===== config.mk =====
export PLATFORM = ihp-sg13g2
export DESIGN_NAME = bkt_lvl_finder
export DESIGN_NICKNAME = d
export VERILOG_FILES = /design/src/rtl/bkt_lvl_finder.sv
export SDC_FILE = /design/constraint.sdc
export NUM_CORES = 1
export LEC_CHECK = 0
export BUFFER_PORTS_ARGS = -buffer_cell sg13g2_buf_2
export CORE_MARGIN = 24
export CORE_UTILIZATION = 50
export CTS_BUF_LIST = sg13g2_buf_2
export DETAILED_ROUTE_END_ITERATION = 16
export GPL_TIMING_DRIVEN = 1
export PLACE_DENSITY = 0.83
export SLEW_MARGIN = 20
export SYNTH_ARGS = -nofsm -noshare
export SYNTH_HDL_FRONTEND = slang
export SYNTH_SLANG_ARGS = --single-unit

===== constraint.sdc =====
create_clock -name clk -period 1.71 [get_ports clk]
set_input_delay 0.2565 -clock clk [delete_from_list [all_inputs] [get_ports clk]]
set_output_delay 0.2565 -clock clk [all_outputs]
set_load 0.05 [all_outputs]

===== src/rtl/bkt_lvl_finder.sv =====
// Initiator of the per-level find/backtrack handshake for the level state list.
// It broadcasts the search head, collects the one-hot findindex and bin, pulses apply, and reports the result.
module bkt_lvl_finder #(
  parameter int NUM_LVLS     = 32,
  parameter int WIDTH_LVL    = 16,
  parameter int WIDTH_BIN_ID = 10,
  parameter int WIDTH_IDX    = 5
) (
  input  logic                    clk,
  input  logic                    rst,
  input  logic                    start_i,
  input  logic [WIDTH_LVL-1:0]    max_lvl_i,
  input  logic                    flush_i,
  output logic                    ready_o,
  output logic [1:0]              findflag_head_o,
  output logic [WIDTH_LVL-1:0]    max_lvl_o,
  input  logic [NUM_LVLS-1:0]     findindex_i,
  input  logic [WIDTH_BIN_ID-1:0] bkt_bin_i,
  output logic                    apply_bkt_o,
  output logic                    done_o,
  input  logic                    ack_i,
  output logic                    found_o,
  output logic [WIDTH_IDX-1:0]    bkt_lvl_o,
  output logic [WIDTH_BIN_ID-1:0] bkt_bin_o,
  output logic                    err_o
);

  typedef enum logic [2:0] {
    S_IDLE,
    S_FIND,
    S_BIN,
    S_APPLY,
    S_DONE
  } state_t;

  localparam logic [1:0] HEAD_OFF = 2'd2;
  localparam logic [1:0] HEAD_ON  = 2'd0;

  state_t state;

  // Index of the highest set bit; the top-most cell wins if several respond.
  function automatic logic [WIDTH_IDX-1:0] hi_idx(input logic [NUM_LVLS-1:0] v);
    logic [WIDTH_IDX-1:0] r;
    r = '0;
    for (int i = 0; i < NUM_LVLS; i++) begin
      if (v[i]) r = WIDTH_IDX'(i);
    end
    return r;
  endfunction

  function automatic logic multi_hot(input logic [NUM_LVLS-1:0] v);
    return (v & (v - NUM_LVLS'(1))) != '0;
  endfunction

  assign ready_o = (state == S_IDLE);

  always_ff @(posedge clk or negedge rst) begin
    if (!rst) begin
      state           <= S_IDLE;
      findflag_head_o <= HEAD_OFF;
      max_lvl_o       <= '0;
      apply_bkt_o     <= 1'b0;
      done_o          <= 1'b0;
      found_o         <= 1'b0;
      bkt_lvl_o       <= '0;
      bkt_bin_o       <= '0;
      err_o           <= 1'b0;
    end else if (flush_i && state != S_APPLY) begin
      // Once the apply pulse is out the cells have already changed, so APPLY always completes.
      state           <= S_IDLE;
      findflag_head_o <= HEAD_OFF;
      apply_bkt_o     <= 1'b0;
      done_o          <= 1'b0;
      found_o         <= 1'b0;
      err_o           <= 1'b0;
    end else begin
      case (state)
        S_IDLE: begin
          if (start_i) begin
            state           <= S_FIND;
            max_lvl_o       <= max_lvl_i;
            found_o         <= 1'b0;
            err_o           <= 1'b0;
            findflag_head_o <= HEAD_ON;
          end
        end
        S_FIND: begin
          if (findindex_i == '0) begin
            found_o         <= 1'b0;
            bkt_lvl_o       <= '0;
            bkt_bin_o       <= '0;
            findflag_head_o <= HEAD_OFF;
            done_o          <= 1'b1;
            state           <= S_DONE;
          end else begin
            found_o   <= 1'b1;
            bkt_lvl_o <= hi_idx(findindex_i);
            err_o     <= multi_hot(findindex_i);
            state     <= S_BIN;
          end
        end
        S_BIN: begin
          bkt_bin_o   <= bkt_bin_i;
          apply_bkt_o <= 1'b1;
          state       <= S_APPLY;
        end
        S_APPLY: begin
          apply_bkt_o     <= 1'b0;
          findflag_head_o <= HEAD_OFF;
          done_o          <= 1'b1;
          state           <= S_DONE;
        end
        S_DONE: begin
          if (ack_i) begin
            done_o <= 1'b0;
            state  <= S_IDLE;
          end
        end
        default: begin
          state           <= S_IDLE;
          findflag_head_o <= HEAD_OFF;
          apply_bkt_o     <= 1'b0;
          done_o          <= 1'b0;
        end
      endcase
    end
  end

endmodule


==> impl_metrics.env, run 1 <==
export IMPL_outcome="finished clean"
export IMPL_synth_top_cell_by_area="dfrbpq_1"
export IMPL_numCtsBuffers=9
export IMPL_vias_per_cell=6.03
export IMPL_worstMarginPinSlew_ps=309
export IMPL_syn2layout_area_growth_pct=25.1
export IMPL_ff_latch_area_um2=1910
export IMPL_cts_resized=0
export IMPL_synth_comb_area_leader="simple AND/OR/NAND/NOR gates"
export IMPL_clk_pin_slew_ps=60
export IMPL_fillers=429
export IMPL_drtPass1Iterations=4
export IMPL_cp_end_kind="flip-flop"
export IMPL_clk_latency_ps=250
export IMPL_grt_pass1_vias=2444
export IMPL_finalCriticalPeriod_ps=1430
export IMPL_synthMuxAreaShare_pct=11.6
export IMPL_die_h_um=140
export IMPL_netlist_area_um2=4220
export IMPL_hpwl_um=9170
export IMPL_nets=448
export IMPL_grt_overflow=0
export IMPL_multi_input_area_um2=2140
export IMPL_ctsRootBufferMaster="buf_2"
export IMPL_synth_cells=263
export IMPL_tritoncts="done"
export IMPL_yosys_area_top_type_share_pct=45.3
export IMPL_antenna_found_initial=0
export IMPL_die_area_um2=19600
export IMPL_slew_headroom_pct=87.7
export IMPL_setup_tns_ps=0
export IMPL_synthSimpleGateAreaFrac_pct=27.1
export IMPL_vdd_drop_max_mv=3.96
export IMPL_core_area_um2=7970
export IMPL_synth_xor_area_share_pct=0
export IMPL_final_core_util_pct=66.3
export IMPL_hp_class="in -> reg"
export IMPL_hold_viol=0
export IMPL_setup_viol=0
export IMPL_postCtsSetupRepairBufs=0
export IMPL_synth_top_cells_by_area="dfrbpq_1 (45%), mux2_1 (12%), o21ai_1 (4.7%)"
export IMPL_synth_warnings=1
export IMPL_worstSetupStartpointType="input port"
export IMPL_cts_hold_buffers=0
export IMPL_crit_fanout=6
export IMPL_path_class="in -> reg"
export IMPL_detail_route_wl_per_cell_um=27.9
export IMPL_drc_errors=0
export IMPL_diodes=0
export IMPL_worst_ep_arrival_time_ps=1560
export IMPL_grt_use_total_pct=7.57
export IMPL_row_count=23
export IMPL_fin_crit_sh_pct=83.6
export IMPL_max_freq_ghz=0.699
export IMPL_routed_wirelength_um=10700
export IMPL_start_util_pct=53.0
export IMPL_p_leak_nw=193
export IMPL_port_buffer_count=99
export IMPL_ant_nets=0
export IMPL_grt_max_degree=9
export IMPL_ys_ff_latch=39
export IMPL_synth_cell_types=28
export IMPL_drv_fanout=0
export IMPL_detail_route_iter0_violations=182
export IMPL_syn_nets=326
export IMPL_detailroute_via_count=2314
export IMPL_maxCapViolCount=0
export IMPL_htree_levels=3
export IMPL_clock_skew_ps=12.6
export IMPL_rsz0062_at_grt="no"
export IMPL_num_tap_cells=0
export IMPL_drive_above_1_share_pct=30.5
export IMPL_cts_sinks=39
export IMPL_synth_compound_area_share_pct=11.9
export IMPL_fp_dieW_um=140
export IMPL_gp_congestion=0.518
export IMPL_ctsLongestPathBuffers=2
export IMPL_pin_count=101
export IMPL_grt_pass1_wl_um=16400
export IMPL_required_ps=1830
export IMPL_avgSynthCellArea_um2=16.1
export IMPL_drv_slew=0
export IMPL_ys_seq_area_share_pct=45.3
export IMPL_p_per_area_nw_per_um2=511
export IMPL_ys_flop_type="dfrbpq_1"
==> sequential cells by signal (all words and copies together) (netlist names) <==
signal,flops
bkt_lvl_o,5
apply_bkt_o,1
findflag_head_o,1
found_o,1
err_o,1
max_lvl_o,16
bkt_bin_o,10
done_o,1
state,3
==> per-stage QoR <==
stage	cells	total power [mW]	hold slack, ps	worst slack (ps)	area, um2
6_report	384	2.70	199	280	5280
5_1_grt	384	2.81	170	173	5280
4_1_cts	384	2.72	186	303	5280
3_5_place_dp	374	2.43	283	50.9	5190
3_3_place_gp	374	2.41	278	154	5190
2_1_floorplan	263	2.12	273	274	4220
==> where the power goes <==
part	switching [mW]	internal, mW
Clock	0.189	0.105
Combinational	0.552	0.292
Sequential	0.0733	1.49
Total	0.814	1.88
==> layout by cell type, fill, tap and decap left out <==
cell      synthesis  layout
a21o_1            3       3
a21oi_1          16      16
a21oi_2           1       1
a221oi_1          2       2
a22oi_1           7       7
and2_1           15      15
and4_1            2       2
buf_1             8      19
buf_2             0     110
dfrbpq_1         39      39
inv_1            16      17
mux2_1           27      27
nand2_1          14      14
nand2b_1          9       9
nand3_1           3       3
nand4_1           5       5
nor2_1           22      22
nor2b_1           7       7
nor2b_2           1       1
nor3_1           14      14
nor3_2            1       1
nor4_1           12      12
nor4_2            4       4
o21ai_1          22      22
or2_1             7       7
or3_1             3       3
or4_1             1       1
tielo             1       1
==> cell type report <==
type | count | share of cell area [%]
clock buffer | 9 | 1.55
clock inverter | 1 | 0.103
inverter | 16 | 1.65
multi-input combinational | 198 | 40.4
sequential | 39 | 36.2
tie | 1 | 0.137
timing repair buffer | 120 | 20.0
==> worst max-delay path, cell delays in order <==
cell and delay [ps]:
buf_2 90, nor4_1 300, nand2_1 220, nor3_2 130
nor2b_2 170, a21oi_2 100, buf_2 150, mux2_1 150
==> per-layer routing <==
layer | up-vias | wire length (um) | share of wire, % | track usage, %
Metal2 | 1051 | 6050 | 57 | 19.9
Metal1 | 1205 | - | - | -
Metal4 | 0 | 221 | 2.1 | 0.0707
Metal5 | - | 0 | 0 | 0
Metal3 | 58 | 4430 | 41 | 11.3
==> cells by family (layout without fill, tap and decap cells) <==
| logic type | after synthesis | count (layout) |
|---|---|---|
| flops | 39 | 39 |
| simple gates | 120 | 120 |
| other cells | 1 | 1 |
| buf+inv | 25 | 146 |
| mux | 27 | 27 |
| compound gates | 51 | 51 |
==> synthesized netlist by cell type (all sizes together), types with 7 or more instances <==
master and count:
nor2 22, a21oi 17, o21ai 22, mux2 27, or2 7, nor3 15
buf 9, nor2b 8, dfrbpq 39, nor4 16, a22oi 7, and2 15
nand2 14, inv 16, nand2b 9
==> final timing paths <==
path | from | endpoint | slack, ps | cells past startpoint
max | findindex_i[25] | bkt_bin_o[4] | 280 | 8
max reg2reg | state[0] | bkt_bin_o[4] | 330 | 7
min reg2reg | bkt_lvl_o[0] | bkt_lvl_o[0] | 300 | 2
min in group asynchronous | rst | max_lvl_o[2] | 240 | 1
min | max_lvl_i[4] | max_lvl_o[4] | 200 | 2
max in group asynchronous | rst | bkt_bin_o[9] | 1180 | 2
(Power assumes the default switching activity.)
==> run 2, diff against run 1 <==
--- a/config.mk
+++ b/config.mk
@@ -5,6 +5,7 @@
 export SDC_FILE = /design/constraint.sdc
 export NUM_CORES = 1
 export LEC_CHECK = 0
+export ABC_AREA = 1
 export BUFFER_PORTS_ARGS = -buffer_cell sg13g2_buf_2
 export CORE_MARGIN = 24
 export CORE_UTILIZATION = 50
==> constraint.sdc (replaced) <==
create_clock -name clk -period 1.4 [get_ports clk]
set_input_delay 0.21 -clock clk [delete_from_list [all_inputs] [get_ports clk]]
set_output_delay 0.21 -clock clk [all_outputs]
set_load 0.05 [all_outputs]
==> impl_metrics.env, run 2 <==
export IMPL_synth_top_cells_by_area="dfrbpq_1 (44%), nand2_2 (8.0%), mux2_1 (6.7%)"
export IMPL_synth_cell_types=28
export IMPL_drtPass1Iterations=4
export IMPL_diodes=0
export IMPL_grt_overflow=0
export IMPL_cpPeakStageDelay_ps=170
export IMPL_worstSetupStartpointType="input port"
export IMPL_setup_viol=1
export IMPL_r2r_end="bkt_bin_o[1]"
export IMPL_yosys_area_top_type_share_pct=43.8
export IMPL_final_common_cell="buf_2"
export IMPL_path_class="in -> reg"
export IMPL_clk_latency_ps=240
export IMPL_htree_levels=3
export IMPL_numCtsBuffers=9
export IMPL_syn_nets=370
export IMPL_min_to="bkt_bin_o[9]"
export IMPL_detailroute_via_count=2570
export IMPL_drv_slew=0
export IMPL_use_metal4_pct=0
export IMPL_pin_count=101
export IMPL_slew_headroom_pct=91.1
export IMPL_ant_nets=0
export IMPL_switching_share_pct=34.1
export IMPL_setup_slack_ps=-39.7
export IMPL_ctsRootBufferMaster="buf_2"
export IMPL_p_per_area_nw_per_um2=668
export IMPL_combPwrFrac_pct=38.3
export IMPL_largest_register_ffs=16
export IMPL_metal2_usage_pct=18.8
export IMPL_detail_route_iter0_violations=186
export IMPL_netlist_area_um2=4370
export IMPL_drive_above_1_share_pct=38.4
export IMPL_synth_most_common_cell="inv_1"
export IMPL_cp_slowest_cell="nand4_1"
export IMPL_crit_fanout=3
export IMPL_placed_area_um2=5750
export IMPL_start_util_pct=51.7
export IMPL_routed_wirelength_um=11000
export IMPL_cts_hold_buffers=0
export IMPL_whs_ps=132
export IMPL_reg2reg_slack_ps=260
export IMPL_cp_cell_sequence="buf_8 > nor2_2 > inv_4 > nor2_2 > buf_1 > nand2b_1 > nand3_1 > nor2_1 > nand4_1 > a21oi_2 > nand4_1 > nor4_2 > o21ai_1 > o21ai_1 > nand2_1"
export IMPL_antenna_found_initial=0
export IMPL_rsz0062_at_grt="yes"
export IMPL_outcome="finished with violations"
export IMPL_finish_instance_area_um2=6040
export IMPL_reg2reg_from="state[1]"
export IMPL_place_inst=473
export IMPL_clock_power_share_pct=8.6
export IMPL_clock_skew_ps=8.94
export IMPL_grt_max_degree=9
export IMPL_finalNonFillerCells=489
export IMPL_mostFrequentLayoutCells="buf_2 (108), buf_1 (74), inv_1 (52)"
export IMPL_seq_power_share_pct=53.1
export IMPL_p_switching_mw=1.37
export IMPL_metal3_usage_pct=11.2
export IMPL_synth_top_cell_by_area="dfrbpq_1"
export IMPL_grt_pass1_vias=2531
export IMPL_hold_viol=0
export IMPL_drc_errors=0
export IMPL_grt_use_total_pct=7.29
export IMPL_p_leak_nw=193
export IMPL_worstMarginPinSlew_ps=224
export IMPL_finalCriticalPeriod_ps=1440
export IMPL_core_area_um2=8450
export IMPL_cts_sinks=39
export IMPL_cp_end_kind="flip-flop"
export IMPL_num_tap_cells=0
export IMPL_syn2layout_area_growth_pct=38.3
export IMPL_ys_ff_latch=39
export IMPL_reg2regPathDepth=8
export IMPL_ys_top_cells_by_count="inv_1 (52), dfrbpq_1 (39), nand2_2 (32), nand2_1 (31), o21ai_1 (25)"
export IMPL_die_h_um=141
export IMPL_avgSynthCellArea_um2=14.2
export IMPL_reg_top3="max_lvl_o x16, bkt_bin_o x10, bkt_lvl_o x5"
export IMPL_hpwl_um=9210
export IMPL_violations="setup timing"
export IMPL_hp_class="in -> reg"
export IMPL_fp_dieW_um=141
export IMPL_synth_warnings=1
export IMPL_top_register="max_lvl_o"
export IMPL_gp_congestion=0.570
export IMPL_nets=553
export IMPL_hold_depth=3
export IMPL_top_usage_layer="Metal2"
export IMPL_ys_seq_area_share_pct=43.8
export IMPL_crit_family="simple AND/OR/NAND/NOR gates"
export IMPL_required_ps=1530
export IMPL_synth_cells=307
export IMPL_grt_pass1_wl_um=16100
export IMPL_maxCapViolCount=0
export IMPL_port_buffer_count=99
export IMPL_vdd_drop_max_mv=6.82
export IMPL_worst_ep_arrival_time_ps=1570
export IMPL_clk_pin_slew_ps=60
export IMPL_hp_start="bkt_bin_i[9]"
export IMPL_die_area_um2=20000
export IMPL_vias_per_cell=5.26
export IMPL_max_freq_ghz=0.695
export IMPL_fin_crit_sh_pct=103
export IMPL_ys_flop_type="dfrbpq_1"
export IMPL_row_count=24
export IMPL_path_buf_inv=3
export IMPL_p_int_mw=2.66
export IMPL_tritoncts="done"
export IMPL_drv_fanout=0
export IMPL_detail_route_wl_per_cell_um=22.5
export IMPL_ctsLongestPathBuffers=2
-- run 2: layout make-up --
class | count | area, um2
Fill cell | 407 | 2410
Multi-Input combinational cell | 194 | 2010
Sequential cell | 39 | 1910
Timing Repair Buffer | 179 | 1600
Inverter | 66 | 426
Clock buffer | 9 | 81.6
Tie cell | 1 | 7.26
Clock inverter | 1 | 5.44
-- run 2: per-layer routing --
metal	routed length [um]	part of all wire, %
Metal5	0	0
Metal4	501	4.6
Metal3	4730	43
Metal2	5760	52
-- run 2: cell families after synthesis --
kind of cell	after synthesis	synth area share [%]
other	1	0.166
AOI/OAI and AO/OA	47	10.5
DFF	39	43.8
buffers and inverters	73	11.0
muxes	16	6.65
and+or+nand+nor	131	28.0
-- run 2: how the worst max path moves through the flow --
stage / to / from / slack [ps] / cells after the start
3_3_place_gp: bkt_lvl_o[0] / findindex_i[2] / -170 / 32
6_report: err_o / findindex_i[4] / -40 / 15
4_1_cts: err_o / findindex_i[7] / 0.6 / 14
5_1_grt: err_o / findindex_i[4] / -120 / 15
2_1_floorplan: bkt_lvl_o[0] / findindex_i[2] / -10 / 31
3_5_place_dp: err_o / findindex_i[2] / -280 / 13
-- run 2: metrics by stage --
step | TNS (ps) | total power [mW] | setup slack (ps) | util [%]
finish | -39.7 | 4.03 | -39.7 | 71.5
detailed placement | -910 | 3.71 | -277 | 68.1
floorplan | -10.5 | 3.15 | -10.5 | -
CTS | 0 | 4.05 | 0.599 | 70.0
global route | -278 | 4.23 | -125 | 71.5
global placement | -503 | 3.67 | -171 | 68.1
-- run 2: repair_timing --
action,in CTS,in global routing
pin swaps,7,15
setup buffers,6,1
cloned,0,0
resized for setup,4,15
setup endpoints to repair,1,3
-- run 2: tightest hold or removal path, stage by stage --
cell and delay, ps:
buf_2 60, nand3_1 40, o21ai_1 40
-- run 2: power groups by stage --
stage          Clock (mW)  Sequential [mW]  Combinational (mW)
6_report            0.348             2.14                1.54
5_1_grt             0.400             2.18                1.65
4_1_cts             0.355             2.15                1.55
3_5_place_dp            0             2.17                1.54
3_3_place_gp            0             2.15                1.51
2_1_floorplan           0             2.77               0.380
==> run 3, diff against run 2 <==
--- a/config.mk
+++ b/config.mk
@@ -8,11 +8,11 @@
 export ABC_AREA = 1
 export BUFFER_PORTS_ARGS = -buffer_cell sg13g2_buf_2
 export CORE_MARGIN = 24
-export CORE_UTILIZATION = 50
+export CORE_UTILIZATION = 47
 export CTS_BUF_LIST = sg13g2_buf_2
 export DETAILED_ROUTE_END_ITERATION = 16
 export GPL_TIMING_DRIVEN = 1
-export PLACE_DENSITY = 0.83
+export PLACE_DENSITY = 0.81
 export SLEW_MARGIN = 20
 export SYNTH_ARGS = -nofsm -noshare
 export SYNTH_HDL_FRONTEND = slang
==> constraint.sdc (replaced) <==
create_clock -name clk -period 1.2 [get_ports clk]
set_input_delay 0.18 -clock clk [delete_from_list [all_inputs] [get_ports clk]]
set_output_delay 0.18 -clock clk [all_outputs]
set_load 0.05 [all_outputs]
==> impl_metrics.env, run 3 (synthesis gave the netlist of run 2 again) <==
export IMPL_violations="setup timing"
export IMPL_fp_dieW_um=144
export IMPL_vias_per_cell=5.25
export IMPL_fin_crit_sh_pct=113
export IMPL_tritoncts="done"
export IMPL_cp_end_kind="flip-flop"
export IMPL_hpwl_um=9340
export IMPL_drive_above_1_share_pct=36.8
export IMPL_outcome="finished with violations"
export IMPL_num_tap_cells=0
export IMPL_port_buffer_count=99
export IMPL_whs_ps=109
export IMPL_finalCriticalPeriod_ps=1360
export IMPL_detailroute_via_count=2650
export IMPL_setup_viol=9
export IMPL_ctsLongestPathBuffers=2
export IMPL_cp_slowest_cell="buf_16"
export IMPL_detail_route_wl_per_cell_um=23.1
export IMPL_vdd_drop_max_mv=6.08
export IMPL_maxCapViolCount=0
export IMPL_path_buf_inv=2
export IMPL_drtPass1Iterations=4
export IMPL_grt_pass1_vias=2579
export IMPL_top_register="max_lvl_o"
export IMPL_rsz0062_at_grt="yes"
export IMPL_setup_tns_ps=-334
export IMPL_setup_slack_ps=-155
export IMPL_hold_viol=0
export IMPL_path_class="in -> reg"
export IMPL_required_ps=1330
export IMPL_drc_errors=0
export IMPL_place_inst=482
export IMPL_reg_top3="max_lvl_o x16, bkt_bin_o x10, bkt_lvl_o x5"
export IMPL_grt_max_degree=9
export IMPL_ant_nets=0
export IMPL_drv_fanout=0
export IMPL_antenna_found_initial=0
export IMPL_pin_count=101
export IMPL_worstMarginPinSlew_ps=232
export IMPL_routed_wirelength_um=11700
export IMPL_cts_hold_buffers=0
export IMPL_syn2layout_area_growth_pct=42.9
export IMPL_grt_use_total_pct=7.16
export IMPL_finalNonFillerCells=505
export IMPL_gp_congestion=0.566
export IMPL_numCtsBuffers=9
export IMPL_hp_class="in -> reg"
export IMPL_grt_overflow=0
export IMPL_nets=569
export IMPL_cpPeakStageDelay_ps=60
export IMPL_diodes=0
export IMPL_htree_levels=3
export IMPL_p_leak_nw=200
export IMPL_core_area_um2=8710
export IMPL_largest_register_ffs=16
export IMPL_cts_sinks=39
export IMPL_row_count=24
export IMPL_crit_fanout=3
export IMPL_drv_slew=0
export IMPL_max_freq_ghz=0.738
export IMPL_die_h_um=144
export IMPL_slew_headroom_pct=90.7
export IMPL_start_util_pct=50.1
export IMPL_crit_family="simple AND/OR/NAND/NOR gates"
export IMPL_grt_pass1_wl_um=16900
export IMPL_die_area_um2=20800
export IMPL_p_per_area_nw_per_um2=765
export IMPL_final_common_cell="buf_2"
export IMPL_worstSetupStartpointType="input port"
export IMPL_crit_top_cell="nand2_2"
export IMPL_mostFrequentLayoutCells="buf_2 (104), buf_1 (91), inv_1 (51)"
export IMPL_ctsRootBufferMaster="buf_2"
export IMPL_detail_route_iter0_violations=204
export IMPL_clk_pin_slew_ps=60
export IMPL_worst_ep_arrival_time_ps=1490
export IMPL_clk_latency_ps=250
export IMPL_clock_skew_ps=5.39
==> run 3: routing by layer <==
layer	GRT usage, %	routed length [um]
Metal5	0	0
Metal4	0	470
Metal3	11.2	4860
Metal2	18.3	6350
==> run 3: per-stage QoR <==
step                      utilization, %  area (um2)  setup WS [ps]  power [mW]
after floorplan                        -        4390           -180        3.68
after global placement              67.2        5860           -362        4.29
after detailed placement            67.2        5860           -406        4.34
after CTS                           69.8        6080           -101        4.77
after global routing                71.6        6240           -238        4.98
final                               71.6        6240           -155        4.77
==> run 3: tightest hold or removal path, cell delays in order <==
cell and delay, ps:
buf_2 60, nand3_1 40, o21ai_1 40
==> run 3: report_power, final <==
part / switching [mW] / internal, mW
clock network: 0.270 / 0.150
logic: 1.23 / 0.617
registers: 0.144 / 2.36
==> run 3: area by class of cell <==
| class | instances | area, um2 |
|---|---|---|
| Tie cell | 1 | 7.26 |
| Clock buffer | 9 | 81.6 |
| Timing Repair Buffer | 195 | 1800 |
| Sequential cell | 39 | 1910 |
| Clock inverter | 1 | 5.44 |
| Multi-Input combinational cell | 194 | 2000 |
| Fill cell | 420 | 2470 |
| Inverter | 66 | 428 |
==> run 3: repair_timing <==
| action | in CTS | in global routing |
|---|---|---|
| endpoints found under the hold margin | 0 | 0 |
| setup endpoints to repair | 11 | 15 |
| setup buffers | 3 | 10 |
| pin swaps | 3 | 12 |
| resized for setup | 8 | 10 |
==> run 3: path summary, 6_finish.rpt <==
path | startpoint | slack (ps) | end | depth (start not counted)
max | findindex_i[2] | -160 | bkt_lvl_o[0] | 32
min | bkt_bin_i[8] | 110 | bkt_bin_o[8] | 3
max reg2reg | state[1] | 90 | done_o | 8
min reg2reg | err_o | 300 | err_o | 2
max in group asynchronous | rst | 670 | apply_bkt_o | 3
min in group asynchronous | rst | 150 | bkt_bin_o[8] | 1
